==> src/rtl/uart_send.sv <==
// UART transmitter: 8N1 frames with an optional parity bit, started by a rising
// edge on send_en and reported through tx_busy and a one-cycle tx_done pulse.
module uart_send #(
    parameter int CLK_FREQ   = 50000000,
    parameter int UART_BPS   = 115200,
    parameter int PARITY_EN  = 0,
    parameter int PARITY_ODD = 0
) (
    input  logic       sys_clk,
    input  logic       sys_rst,
    input  logic       send_en,
    input  logic [7:0] send_data,
    output logic       uart_txd,
    output logic       tx_busy,
    output logic       tx_done
);

    localparam int BPS_CNT = CLK_FREQ / UART_BPS;
    localparam int CNT_W   = (BPS_CNT > 1) ? $clog2(BPS_CNT) : 1;
    localparam logic [CNT_W-1:0] CNT_MAX = CNT_W'(BPS_CNT - 1);

    typedef enum logic [2:0] {IDLE, START, DATA, PARITY, STOP} state_t;

    state_t           state_q, state_d;
    logic             en_d0_q, en_d0_d;
    logic [7:0]       data_q, data_d;
    logic [CNT_W-1:0] baud_cnt_q, baud_cnt_d;
    logic [2:0]       bit_cnt_q, bit_cnt_d;
    logic             done_q, done_d;

    logic start_flag;
    logic bit_end;
    logic parity_bit;

    assign start_flag = send_en & ~en_d0_q;
    assign bit_end    = (baud_cnt_q == CNT_MAX);
    assign parity_bit = (^data_q) ^ (PARITY_ODD != 0);

    always_comb begin
        state_d    = state_q;
        en_d0_d    = send_en;
        data_d     = data_q;
        baud_cnt_d = baud_cnt_q;
        bit_cnt_d  = bit_cnt_q;
        done_d     = 1'b0;

        // Counters only run inside a frame; IDLE holds them at zero.
        if (state_q != IDLE) begin
            baud_cnt_d = bit_end ? '0 : baud_cnt_q + 1'b1;
        end

        case (state_q)
            IDLE: begin
                if (start_flag) begin
                    data_d     = send_data;
                    baud_cnt_d = '0;
                    bit_cnt_d  = '0;
                    state_d    = START;
                end
            end
            START: begin
                if (bit_end) state_d = DATA;
            end
            DATA: begin
                if (bit_end) begin
                    bit_cnt_d = bit_cnt_q + 3'd1;
                    if (bit_cnt_q == 3'd7) begin
                        state_d = (PARITY_EN != 0) ? PARITY : STOP;
                    end
                end
            end
            PARITY: begin
                if (bit_end) state_d = STOP;
            end
            STOP: begin
                if (bit_end) begin
                    state_d = IDLE;
                    done_d  = 1'b1;
                end
            end
            default: state_d = IDLE;
        endcase
    end

    always_ff @(posedge sys_clk) begin
        if (sys_rst) begin
            state_q    <= IDLE;
            en_d0_q    <= 1'b0;
            data_q     <= '0;
            baud_cnt_q <= '0;
            bit_cnt_q  <= '0;
            done_q     <= 1'b0;
        end else begin
            state_q    <= state_d;
            en_d0_q    <= en_d0_d;
            data_q     <= data_d;
            baud_cnt_q <= baud_cnt_d;
            bit_cnt_q  <= bit_cnt_d;
            done_q     <= done_d;
        end
    end

    always_comb begin
        uart_txd = 1'b1;
        case (state_q)
            START:   uart_txd = 1'b0;
            DATA:    uart_txd = data_q[bit_cnt_q];
            PARITY:  uart_txd = parity_bit;
            default: uart_txd = 1'b1;
        endcase
    end

    assign tx_busy = (state_q != IDLE);
    assign tx_done = done_q;

endmodule

==> config.mk <==
export PLATFORM = asap7
export DESIGN_NAME = uart_send
export DESIGN_NICKNAME = d
export VERILOG_FILES = /design/src/rtl/uart_send.sv
export SDC_FILE = /design/constraint.sdc
export NUM_CORES = 1
export LEC_CHECK = 0
export BUFFER_PORTS_ARGS = -buffer_cell BUFx4_ASAP7_75t_R
export CAP_MARGIN = 20
export CORE_MARGIN = 1
export CORE_UTILIZATION = 55
export CORNER = TC
export CTS_CLUSTER_DIAMETER = 10
export DETAILED_ROUTE_END_ITERATION = 8
export PLACE_DENSITY = 0.76
export SLEW_MARGIN = 20
export SYNTH_ARGS = -nofsm -noshare
export SYNTH_HDL_FRONTEND = slang
export SYNTH_SLANG_ARGS = --single-unit
==> constraint.sdc <==
# times in ps, capacitances in fF
create_clock -name sys_clk -period 705 [get_ports sys_clk]
set_input_delay 141 -clock sys_clk [delete_from_list [all_inputs] [get_ports sys_clk]]
set_output_delay 141 -clock sys_clk [all_outputs]
set_load 2 [all_outputs]
==> reports/qor.csv, run 1 <==
stage,metric,value,unit
run_status,status,completed,
clock_tree,clkSinkCount,25,
pwr,p_sw,0.02155,mW
sta,setup-tns-final,0,ps
job,maxCapViolations,0,
clock_tree,cts_tree,built,
placement,place_inst,217,
setup_path,critPathMaxFanout,12,
finish,fin_util,65.02,%
clock_tree,postCtsHoldBufs,0,
pwr,cellLeakagePower,21.18,nW
drt,firstDrtPassIters,4,
clock_tree,cts_setup_buffers,0,
setup_path,cp_data_arrival_time,325,ps
finish,n_antenna_cell,0,
setup_path,endpoint_kind,output port,
clock_tree,cts-resized-gates,0,
floorplan,dieArea,65.85,um^2
sta,holdWs,72.77,ps
floorplan,rows,22,
synthesis,syn-cell-area,20.57,um^2
placement,globalplace.congestion,0.4720,
clock_tree,cts_buffers,3,
floorplan,ioPinCount,14,
pwr,ir_worst_vdd,1.364,mV
drt,drc,0,
setup_path,start_kind,flip-flop,
placement,dpl_cell_area,22.70,um^2
sta,fin_worst_skew,5.409,ps
drt,dr_wl_m3,184,um
finish,layout-drive-gt1-share,41.81,%
synthesis,synth.largest_area_cell,DFFHQNx1,
finish,final_area,23.36,um^2
finish,multi_input_area,11.81,um^2
placement,dp_slack,303.3,ps
finish,fin_cells,221,
finish,area_growth,13.54,%
sta,period_share,66.16,%
sta,tightest_slew,135.9,ps
finish,seq_area,7.290,um^2
setup_path,path_class,reg -> out,
setup_path,cp.required,564,ps
placement,dp_hpwl,262,um
clock_tree,cts_buffer_depth,2,
synthesis,synth.area.top_cells,"DFFHQNx1 35%, OA211x2 7.9%, OA21x2 6.4%, XNOR2x2 5.5%, NAND2x1 5.1%",
synthesis,yosysMostFrequentCell,DFFHQNx1,
sta,grt_setup_unrepaired,false,
floorplan,die_w,8.115,um
finish,nNetsFinal,189,
global_route,grt.overflow.total,0,
synthesis,synth_commonest_cells,"25 x DFFHQNx1, 20 x INVx1, 14 x OA211x2",
clock_tree,cts-root-buf,BUFx2,
global_route,grt_use_total,6.864,%
pwr,finalPower,0.09316,mW
sta,setup_ws,238.6,ps
drt,wl_m4,17,um
finish,final.fill_count,210,
synthesis,async_reset_ff_share,0,%
synthesis,ys_seq_elements,25,
drt,wire_per_inst,1.566,um
synthesis,syn-num-nets,177,
drt,via_count,1452,
synthesis,syn_area_per_cell,0.1239,um^2
sta,fmax,2144,MHz
global_route,grt_pass1_vias,1445,
synthesis,yosys_warnings,1,
pwr,p_int,0.07159,mW
floorplan,die_height,8.115,um
floorplan,start_util,57.26,%
drt,ant_nets,0,
clock_tree,htreeDepth,1,
synthesis,synthCells,166,
sta,hold_viol,0,
synthesis,synth_seq_area_share,35.44,%
sta,max-slew-margin-rel,57.52,%
synthesis,netlist.area_leader.share,35.44,%
clock_tree,clk_pin_slew,46,ps
sta,period_needed,466.4,ps
drt,avgViaCountPerCell,6.570,
pwr,p_seq_share,48.3,%
worst_hold_path,hp-class,reg -> reg,
pwr,power_frac_comb,17.4,%
drt,routed_wirelength,346,um
pwr,clockPowerShare,34.3,%
placement,numPortBuffers,13,
pwr,p_sw_share,23.13,%
drt,drtIter0Drc,13,
floorplan,coreArea,35.93,um^2
global_route,grt_pass1_wl,589,um
synthesis,synth_ff_type,DFFHQNx1,
sta,setup_violations,0,
drt,drt-m2-wl,130,um
pwr,powerDensity,3989,nW/um^2
clock_tree,clkLatencyLatePin,52,ps
global_route,grt_max_degree,22,
synthesis,synth_cell_types,29,
sta,maxSlewViolCount,0,
==> area by class of cell <==
class	count	share of cell area (%)
clock buffer	4	2.809
inverter	22	4.245
multi-input combinational	113	50.56
sequential	25	31.21
tap	44	5.493
timing repair buffer	13	5.680
==> worst paths after layout <==
path           startpoint      endpoint  slack (ps)  cells after the start
max          bit_cnt_q[1]      uart_txd         239                      6
min          bit_cnt_q[2]  bit_cnt_q[2]          73                      1
max reg2reg    state_q[1]  bit_cnt_q[2]         415                      5
min reg2reg  bit_cnt_q[2]  bit_cnt_q[2]          73                      1
==> logic make-up after synthesis <==
kind of cell | count (synthesis) | synth area share, %
and+or+nand+nor | 64 | 28.70
AOI/OAI and AO/OA | 41 | 22.47
buffers and inverters | 28 | 7.158
DFF | 25 | 35.44
xor gates and xnor gates | 8 | 6.237
==> state kept, by name, indices dropped and copies added (netlist names) <==
name        count
baud_cnt_q      9
en_d0_q         1
bit_cnt_q       3
tx_done         1
state_q         3
data_q          8
==> power groups by stage <==
stage | logic (mW) | clock network, mW | registers [mW]
floorplan | 0.0134 | 0 | 0.0467
global placement | 0.0161 | 0 | 0.0469
detailed placement | 0.0162 | 0 | 0.0470
CTS | 0.0163 | 0.0324 | 0.0450
global route | 0.0169 | 0.0330 | 0.0452
finish | 0.0162 | 0.0320 | 0.0450
==> layer usage <==
layer | up-vias | part of all wire [%] | track usage, %
M1 | 598 | - | -
M2 | 780 | 38 | 13.66
M3 | 59 | 53 | 15.40
M4 | 15 | 4.9 | 1.436
M5 | 0 | 4.0 | 2.687
M6 | 0 | 0 | 0
M7 | - | 0 | 0
==> cell usage in the layout (no fill, tap or decap), drive strengths merged, types with 2 or more instances in the layout <==
cell type  count
AND2           9
AND3          10
AND4           2
AND5           2
AO21           6
AO221          3
AOI21          2
BUF           17
DFFHQN        25
INV           22
NAND2         12
NOR2           8
OA21          13
OA211         14
OR2            6
OR3            9
OR4            4
XNOR2          7
==> critical path, stage by stage, from the launching register on <==
cell and delay (ps):
DFFHQNx1 99, NAND2x1 15, OA211x2 36, OR3x1 28, OA211x2 36, AO221x1 30, BUFx4 27
(Power assumes the default switching activity.)
==> run 2: changes to the inputs <==
--- a/config.mk
+++ b/config.mk
@@ -8,11 +8,11 @@
 export BUFFER_PORTS_ARGS = -buffer_cell BUFx4_ASAP7_75t_R
 export CAP_MARGIN = 20
 export CORE_MARGIN = 1
-export CORE_UTILIZATION = 55
+export CORE_UTILIZATION = 53
 export CORNER = TC
 export CTS_CLUSTER_DIAMETER = 10
 export DETAILED_ROUTE_END_ITERATION = 8
-export PLACE_DENSITY = 0.76
+export PLACE_DENSITY = 0.77
 export SLEW_MARGIN = 20
 export SYNTH_ARGS = -nofsm -noshare
 export SYNTH_HDL_FRONTEND = slang
==> constraint.sdc (replaced) <==
# times in ps, capacitances in fF
create_clock -name sys_clk -period 410 [get_ports sys_clk]
set_input_delay 82 -clock sys_clk [delete_from_list [all_inputs] [get_ports sys_clk]]
set_output_delay 82 -clock sys_clk [all_outputs]
set_load 2 [all_outputs]
==> run 2 against run 1 <==
Wire length rose by 0.87%. Core utilization down 1.7 points. First-iteration DRC count grew 15%. Critical path depth is the same. Sequential power grew 72%. Count of clock-buffer cells in the layout did not move.
==> reports/qor.csv, run 2 (same netlist as run 1, synthesis figures left out) <==
stage,metric,value,unit
sta,period_needed,395.6,ps
run_status,status,completed,
drt,wire_per_inst,1.579,um
finish,reg_top3,"baud_cnt_q x9, data_q x8",
sta,fin_worst_skew,4.873,ps
pwr,ir_worst_vdd,2.030,mV
finish,n_antenna_cell,0,
floorplan,ioPinCount,14,
job,maxCapViolations,0,
floorplan,start_util,56.26,%
setup_path,reg2reg_from,state_q[1],
drt,drtIter0Drc,15,
finish,final.fill_count,201,
clock_tree,clkSinkCount,25,
setup_path,endpoint_kind,output port,
sta,setup-tns-final,0,ps
global_route,grt_use_total,6.755,%
worst_hold_path,min_path_cells,2,
pwr,cellLeakagePower,20.82,nW
floorplan,die_height,8.230,um
setup_path,r2r.worst_path.cells,5,
clock_tree,cts_setup_buffers,0,
clock_tree,postCtsHoldBufs,0,
global_route,grt_max_degree,22,
clock_tree,clkLatencyLatePin,51,ps
clock_tree,cts_buffers,3,
setup_path,critPathMaxFanout,12,
clock_tree,htreeDepth,1,
placement,dp_slack,63.83,ps
clock_tree,cts-root-buf,BUFx2,
sta,period_share,96.50,%
finish,final_area,23.14,um^2
drt,via_count,1407,
sta,setup_ws,14.36,ps
placement,numPortBuffers,13,
global_route,grt_pass1_wl,593,um
global_route,grt_pass1_vias,1412,
floorplan,die_w,8.230,um
sta,fmax,2528,MHz
setup_path,path_class,reg -> out,
finish,layout-drive-gt1-share,42.37,%
finish,fin_util,63.28,%
floorplan,dieArea,67.73,um^2
drt,routed_wirelength,349,um
worst_hold_path,hp-class,in -> reg,
drt,avgViaCountPerCell,6.367,
worst_hold_path,holdCritStartpoint,sys_rst,
finish,nNetsFinal,189,
pwr,powerDensity,6269,nW/um^2
setup_path,r2r_slack,121,ps
drt,drc,0,
clock_tree,cts_tree,built,
placement,dpl_cell_area,22.70,um^2
setup_path,r2r_end,bit_cnt_q[1],
setup_path,start_kind,flip-flop,
finish,area_growth,12.48,%
finish,most-common-layout-cells,"24 x DFFHQNx1, 20 x INVx1, 14 x OA211x2, 13 x OA21x2, 13 x BUFx4",
placement,globalplace.congestion,0.4665,
drt,ant_nets,0,
drt,firstDrtPassIters,4,
placement,dp_hpwl,267.8,um
worst_hold_path,holdPathEnd,state_q[2],
clock_tree,cts-resized-gates,0,
sta,grt_setup_unrepaired,false,
finish,largest_reg_flops,9,
clock_tree,clk_pin_slew,43,ps
sta,setup_violations,0,
clock_tree,cts_buffer_depth,2,
sta,hold_viol,0,
finish,layout_commonest_cell,DFFHQNx1,
floorplan,coreArea,36.57,um^2
floorplan,rows,22,
setup_path,cp.required,328,ps
setup_path,cp_data_arrival_time,314,ps
sta,max-slew-margin-rel,58.77,%
sta,tightest_slew,131.9,ps
finish,largest-register,baud_cnt_q,
global_route,grt.overflow.total,0,
sta,maxSlewViolCount,0,
[run 2: stage by stage]
step                total power, mW  std cells  hold slack (ps)
global placement             0.1084        217            70.46
floorplan                    0.1035        166            67.77
CTS                          0.1457        221            48.63
global route                 0.1485        221            48.41
finish                       0.1451        221            48.47
detailed placement           0.1085        217            73.30
[run 2: area by class of cell]
class	instances	area (um^2)	share of cell area, %
multi-input cells	113	11.81	51.04
flip-flops and latches	25	7.305	31.57
repair buffers	13	1.327	5.734
well taps	44	1.283	5.545
inverters	22	0.9914	4.285
clock buffers	4	0.4228	1.827
[run 2: metal layers]
metal / routed length, um / share of wire, % / global-route usage, %
M2: 126 / 36 / 14.16
M3: 182 / 52 / 14.35
M4: 25 / 7.2 / 1.351
M5: 16 / 4.6 / 2.899
M6: 0 / 0 / 0
M7: 0 / 0 / 0
[run 2: worst max-delay path: stages (launching register included)]
cell	delay (ps)
DFFHQNx2	88
NAND2x1	14
OA211x2	36
OR3x1	29
OA211x2	37
AO221x1	31
BUFx4	27
[run 2: worst max-delay path by stage]
stage,startpoint,to,slack (ps)
after detailed placement,bit_cnt_q[1],uart_txd,64
after floorplan,bit_cnt_q[1],uart_txd,98
final,bit_cnt_q[1],uart_txd,14
after global placement,bit_cnt_q[1],uart_txd,68
after CTS,bit_cnt_q[1],uart_txd,0.9
after global routing,bit_cnt_q[1],uart_txd,6
[run 2: where the power goes]
group          switching [mW]  internal [mW]
Clock                  0.0220         0.0178
Sequential            0.00294         0.0745
Combinational          0.0109         0.0169
Total                  0.0358          0.109
==> run 3: changes to the inputs <==
--- a/config.mk
+++ b/config.mk
@@ -8,11 +8,12 @@
 export BUFFER_PORTS_ARGS = -buffer_cell BUFx4_ASAP7_75t_R
 export CAP_MARGIN = 20
 export CORE_MARGIN = 1
-export CORE_UTILIZATION = 53
+export CORE_UTILIZATION = 55
 export CORNER = TC
+export CTS_BUF_LIST = BUFx8_ASAP7_75t_R
 export CTS_CLUSTER_DIAMETER = 10
 export DETAILED_ROUTE_END_ITERATION = 8
-export PLACE_DENSITY = 0.77
+export PLACE_DENSITY = 0.79
 export SLEW_MARGIN = 20
 export SYNTH_ARGS = -nofsm -noshare
 export SYNTH_HDL_FRONTEND = slang
==> constraint.sdc (replaced) <==
# times in ps, capacitances in fF
create_clock -name sys_clk -period 410 [get_ports sys_clk]
set_input_delay 0 -clock sys_clk [delete_from_list [all_inputs] [get_ports sys_clk]]
set_output_delay 0 -clock sys_clk [all_outputs]
set_load 2 [all_outputs]
==> run 3 against run 2 <==
Final area grew 2.8%. Register-to-register slack gained 6 ps. First-iteration DRC count grew 13%. Sequential power grew 0.9%. Global-route usage shrank 0.24 points. Clock power grew 22%. Wire length shrank 1.1%. Critical path type unchanged.
==> reports/qor.csv, run 3 (same netlist as run 1, synthesis figures left out) <==
stage,metric,value,unit
global_route,grt.overflow.total,0,
clock_tree,htreeDepth,1,
clock_tree,cts-root-buf,BUFx8,
clock_tree,cts_buffers,3,
pwr,cellLeakagePower,21.50,nW
floorplan,ioPinCount,14,
finish,largest-register,baud_cnt_q,
clock_tree,clkSinkCount,25,
sta,max-slew-margin-rel,57.97,%
finish,largest_reg_flops,9,
drt,firstDrtPassIters,4,
drt,wl_m4,25,um
pwr,p_int,0.1186,mW
sta,tightest_slew,134.5,ps
clock_tree,clkLatencyLatePin,46,ps
setup_path,cp_cell_sequence,NAND2x1 > OA211x2 > OR3x1 > OA211x2 > AO221x1 > BUFx4,
setup_path,endpoint_kind,output port,
setup_path,cp_data_arrival_time,319,ps
finish,final.fill_count,188,
global_route,grt_pass1_wl,568,um
finish,layout_commonest_cell,DFFHQNx1,
setup_path,path_class,reg -> out,
setup_path,path_buf_inv,1,
clock_tree,cts_tree,built,
sta,fmax,3132,MHz
floorplan,die_w,8.115,um
drt,routed_wirelength,345,um
setup_path,critPathMaxFanout,12,
floorplan,die_height,8.115,um
clock_tree,cts_setup_buffers,0,
placement,numPortBuffers,13,
pwr,ir_worst_vdd,2.356,mV
floorplan,rows,22,
pwr,powerDensity,6542,nW/um^2
setup_path,critPathTopFamily,compound AO/OA/AOI/OAI gates,
drt,wire_per_inst,1.513,um
setup_path,start_kind,flip-flop,
run_status,status,completed,
clock_tree,clk_pin_slew,18,ps
pwr,p_sw_share,23.77,%
global_route,grt_use_total,6.512,%
drt,ant_nets,0,
setup_path,cp.required,410,ps
worst_hold_path,hp-class,in -> reg,
drt,topRoutingLayerUsed,M5,
pwr,p_sw,0.03699,mW
finish,layout-drive-gt1-share,44.02,%
sta,period_needed,319.3,ps
floorplan,coreArea,35.93,um^2
pwr,clockPowerShare,31.2,%
finish,nNetsFinal,196,
sta,hold_viol,0,
pwr,finalPower,0.1557,mW
sta,grt_setup_unrepaired,false,
floorplan,dieArea,65.85,um^2
setup_path,cp_slowest_cell,DFFHQNx1,
finish,most-common-layout-cells,"25 x DFFHQNx1, 20 x INVx1, 14 x OA211x2, 13 x OA21x2, 13 x BUFx4",
drt,via_count,1452,
sta,maxSlewViolCount,0,
floorplan,start_util,57.26,%
global_route,grt_max_degree,22,
pwr,p_seq_share,50.2,%
drt,drt-m2-wl,146,um
drt,drtIter0Drc,17,
sta,setup-tns-final,0,ps
job,maxCapViolations,0,
setup_path,crit_top_cell,OA211x2,
finish,n_antenna_cell,0,
finish,reg_top3,"baud_cnt_q x9, data_q x8",
clock_tree,cts_buffer_depth,2,
drt,avgViaCountPerCell,6.368,
placement,dp_hpwl,252.3,um
pwr,power_frac_comb,18.5,%
finish,area_growth,15.66,%
placement,globalplace.congestion,0.4674,
global_route,grt_pass1_vias,1381,
clock_tree,cts-resized-gates,0,
sta,setup_violations,0,
sta,period_share,77.88,%
drt,drc,0,
setup_path,critical_path.max_stage_delay,94,ps
sta,fin_worst_skew,2.179,ps
drt,dr_wl_m3,159,um
==> run 3: cell types whose count changed in the layout (fill, tap and decap cells not counted) <==
cell      before  now
BUFx2          3    7
BUFx8          0    3
BUFx10         1    0
DFFHQNx1      24   25
DFFHQNx2       1    0
INVx2          2    3
==> run 3: final cells by class <==
cell class | count | area (um^2) | area share, %
Clock buffer | 3 | 0.5249 | 2.206
Clock inverter | 1 | 0.05832 | 0.2451
Inverter | 22 | 0.9914 | 4.167
Multi-Input combinational cell | 113 | 11.81 | 49.63
Sequential cell | 25 | 7.290 | 30.64
Tap cell | 44 | 1.283 | 5.392
Timing Repair Buffer | 20 | 1.837 | 7.721
==> run 3: timing repair <==
item                       in CTS  in global routing
hold buffers                    7                  0
setup endpoints to repair       0                  0
hold endpoints to repair       10                  0
==> run 3: worst reg2reg max path, stage by stage (launching register included) <==
cell and delay, ps:
DFFHQNx1 75, AND3x2 41, NAND3x1 72, OA21x2 43, AND2x2 21, OA21x2 20
==> run 3: power groups by stage <==
stage / sequential [mW] / clock (mW) / combinational, mW
global route: 0.0783 / 0.0502 / 0.0301
CTS: 0.0782 / 0.0490 / 0.0290
floorplan: 0.0804 / 0 / 0.0231
global placement: 0.0807 / 0 / 0.0276
finish: 0.0782 / 0.0486 / 0.0289
detailed placement: 0.0808 / 0 / 0.0277
==> run 3: final timing paths <==
kind	start	to	slack, ps	depth (start not counted)
max	bit_cnt_q[1]	uart_txd	91	6
min	sys_rst	baud_cnt_q[6]	2	4
max reg2reg	state_q[1]	bit_cnt_q[0]	127	5
min reg2reg	bit_cnt_q[2]	bit_cnt_q[2]	74	1
==> run 3: metrics by stage <==
| step | std cells | area (um^2) | setup slack, ps | utilization, % | hold WS [ps] |
|---|---|---|---|---|---|
| after CTS | 228 | 23.79 | 91.99 | 66.23 | 2.631 |
| after floorplan | 166 | 20.57 | 159.7 | - | 7.036 |
| final | 228 | 23.79 | 90.71 | 66.23 | 2.450 |
| after detailed placement | 217 | 22.70 | 124.5 | 63.19 | 27.51 |
| after global routing | 228 | 23.79 | 83.92 | 66.23 | 3.377 |
| after global placement | 217 | 22.70 | 128.7 | 63.19 | 27.51 |
==> run 3: layer usage <==
metal,GRT usage [%],vias up
M7,0,-
M6,0,0
M5,2.163,0
M4,1.436,13
M3,12.74,80
M2,15.41,747
M1,-,612
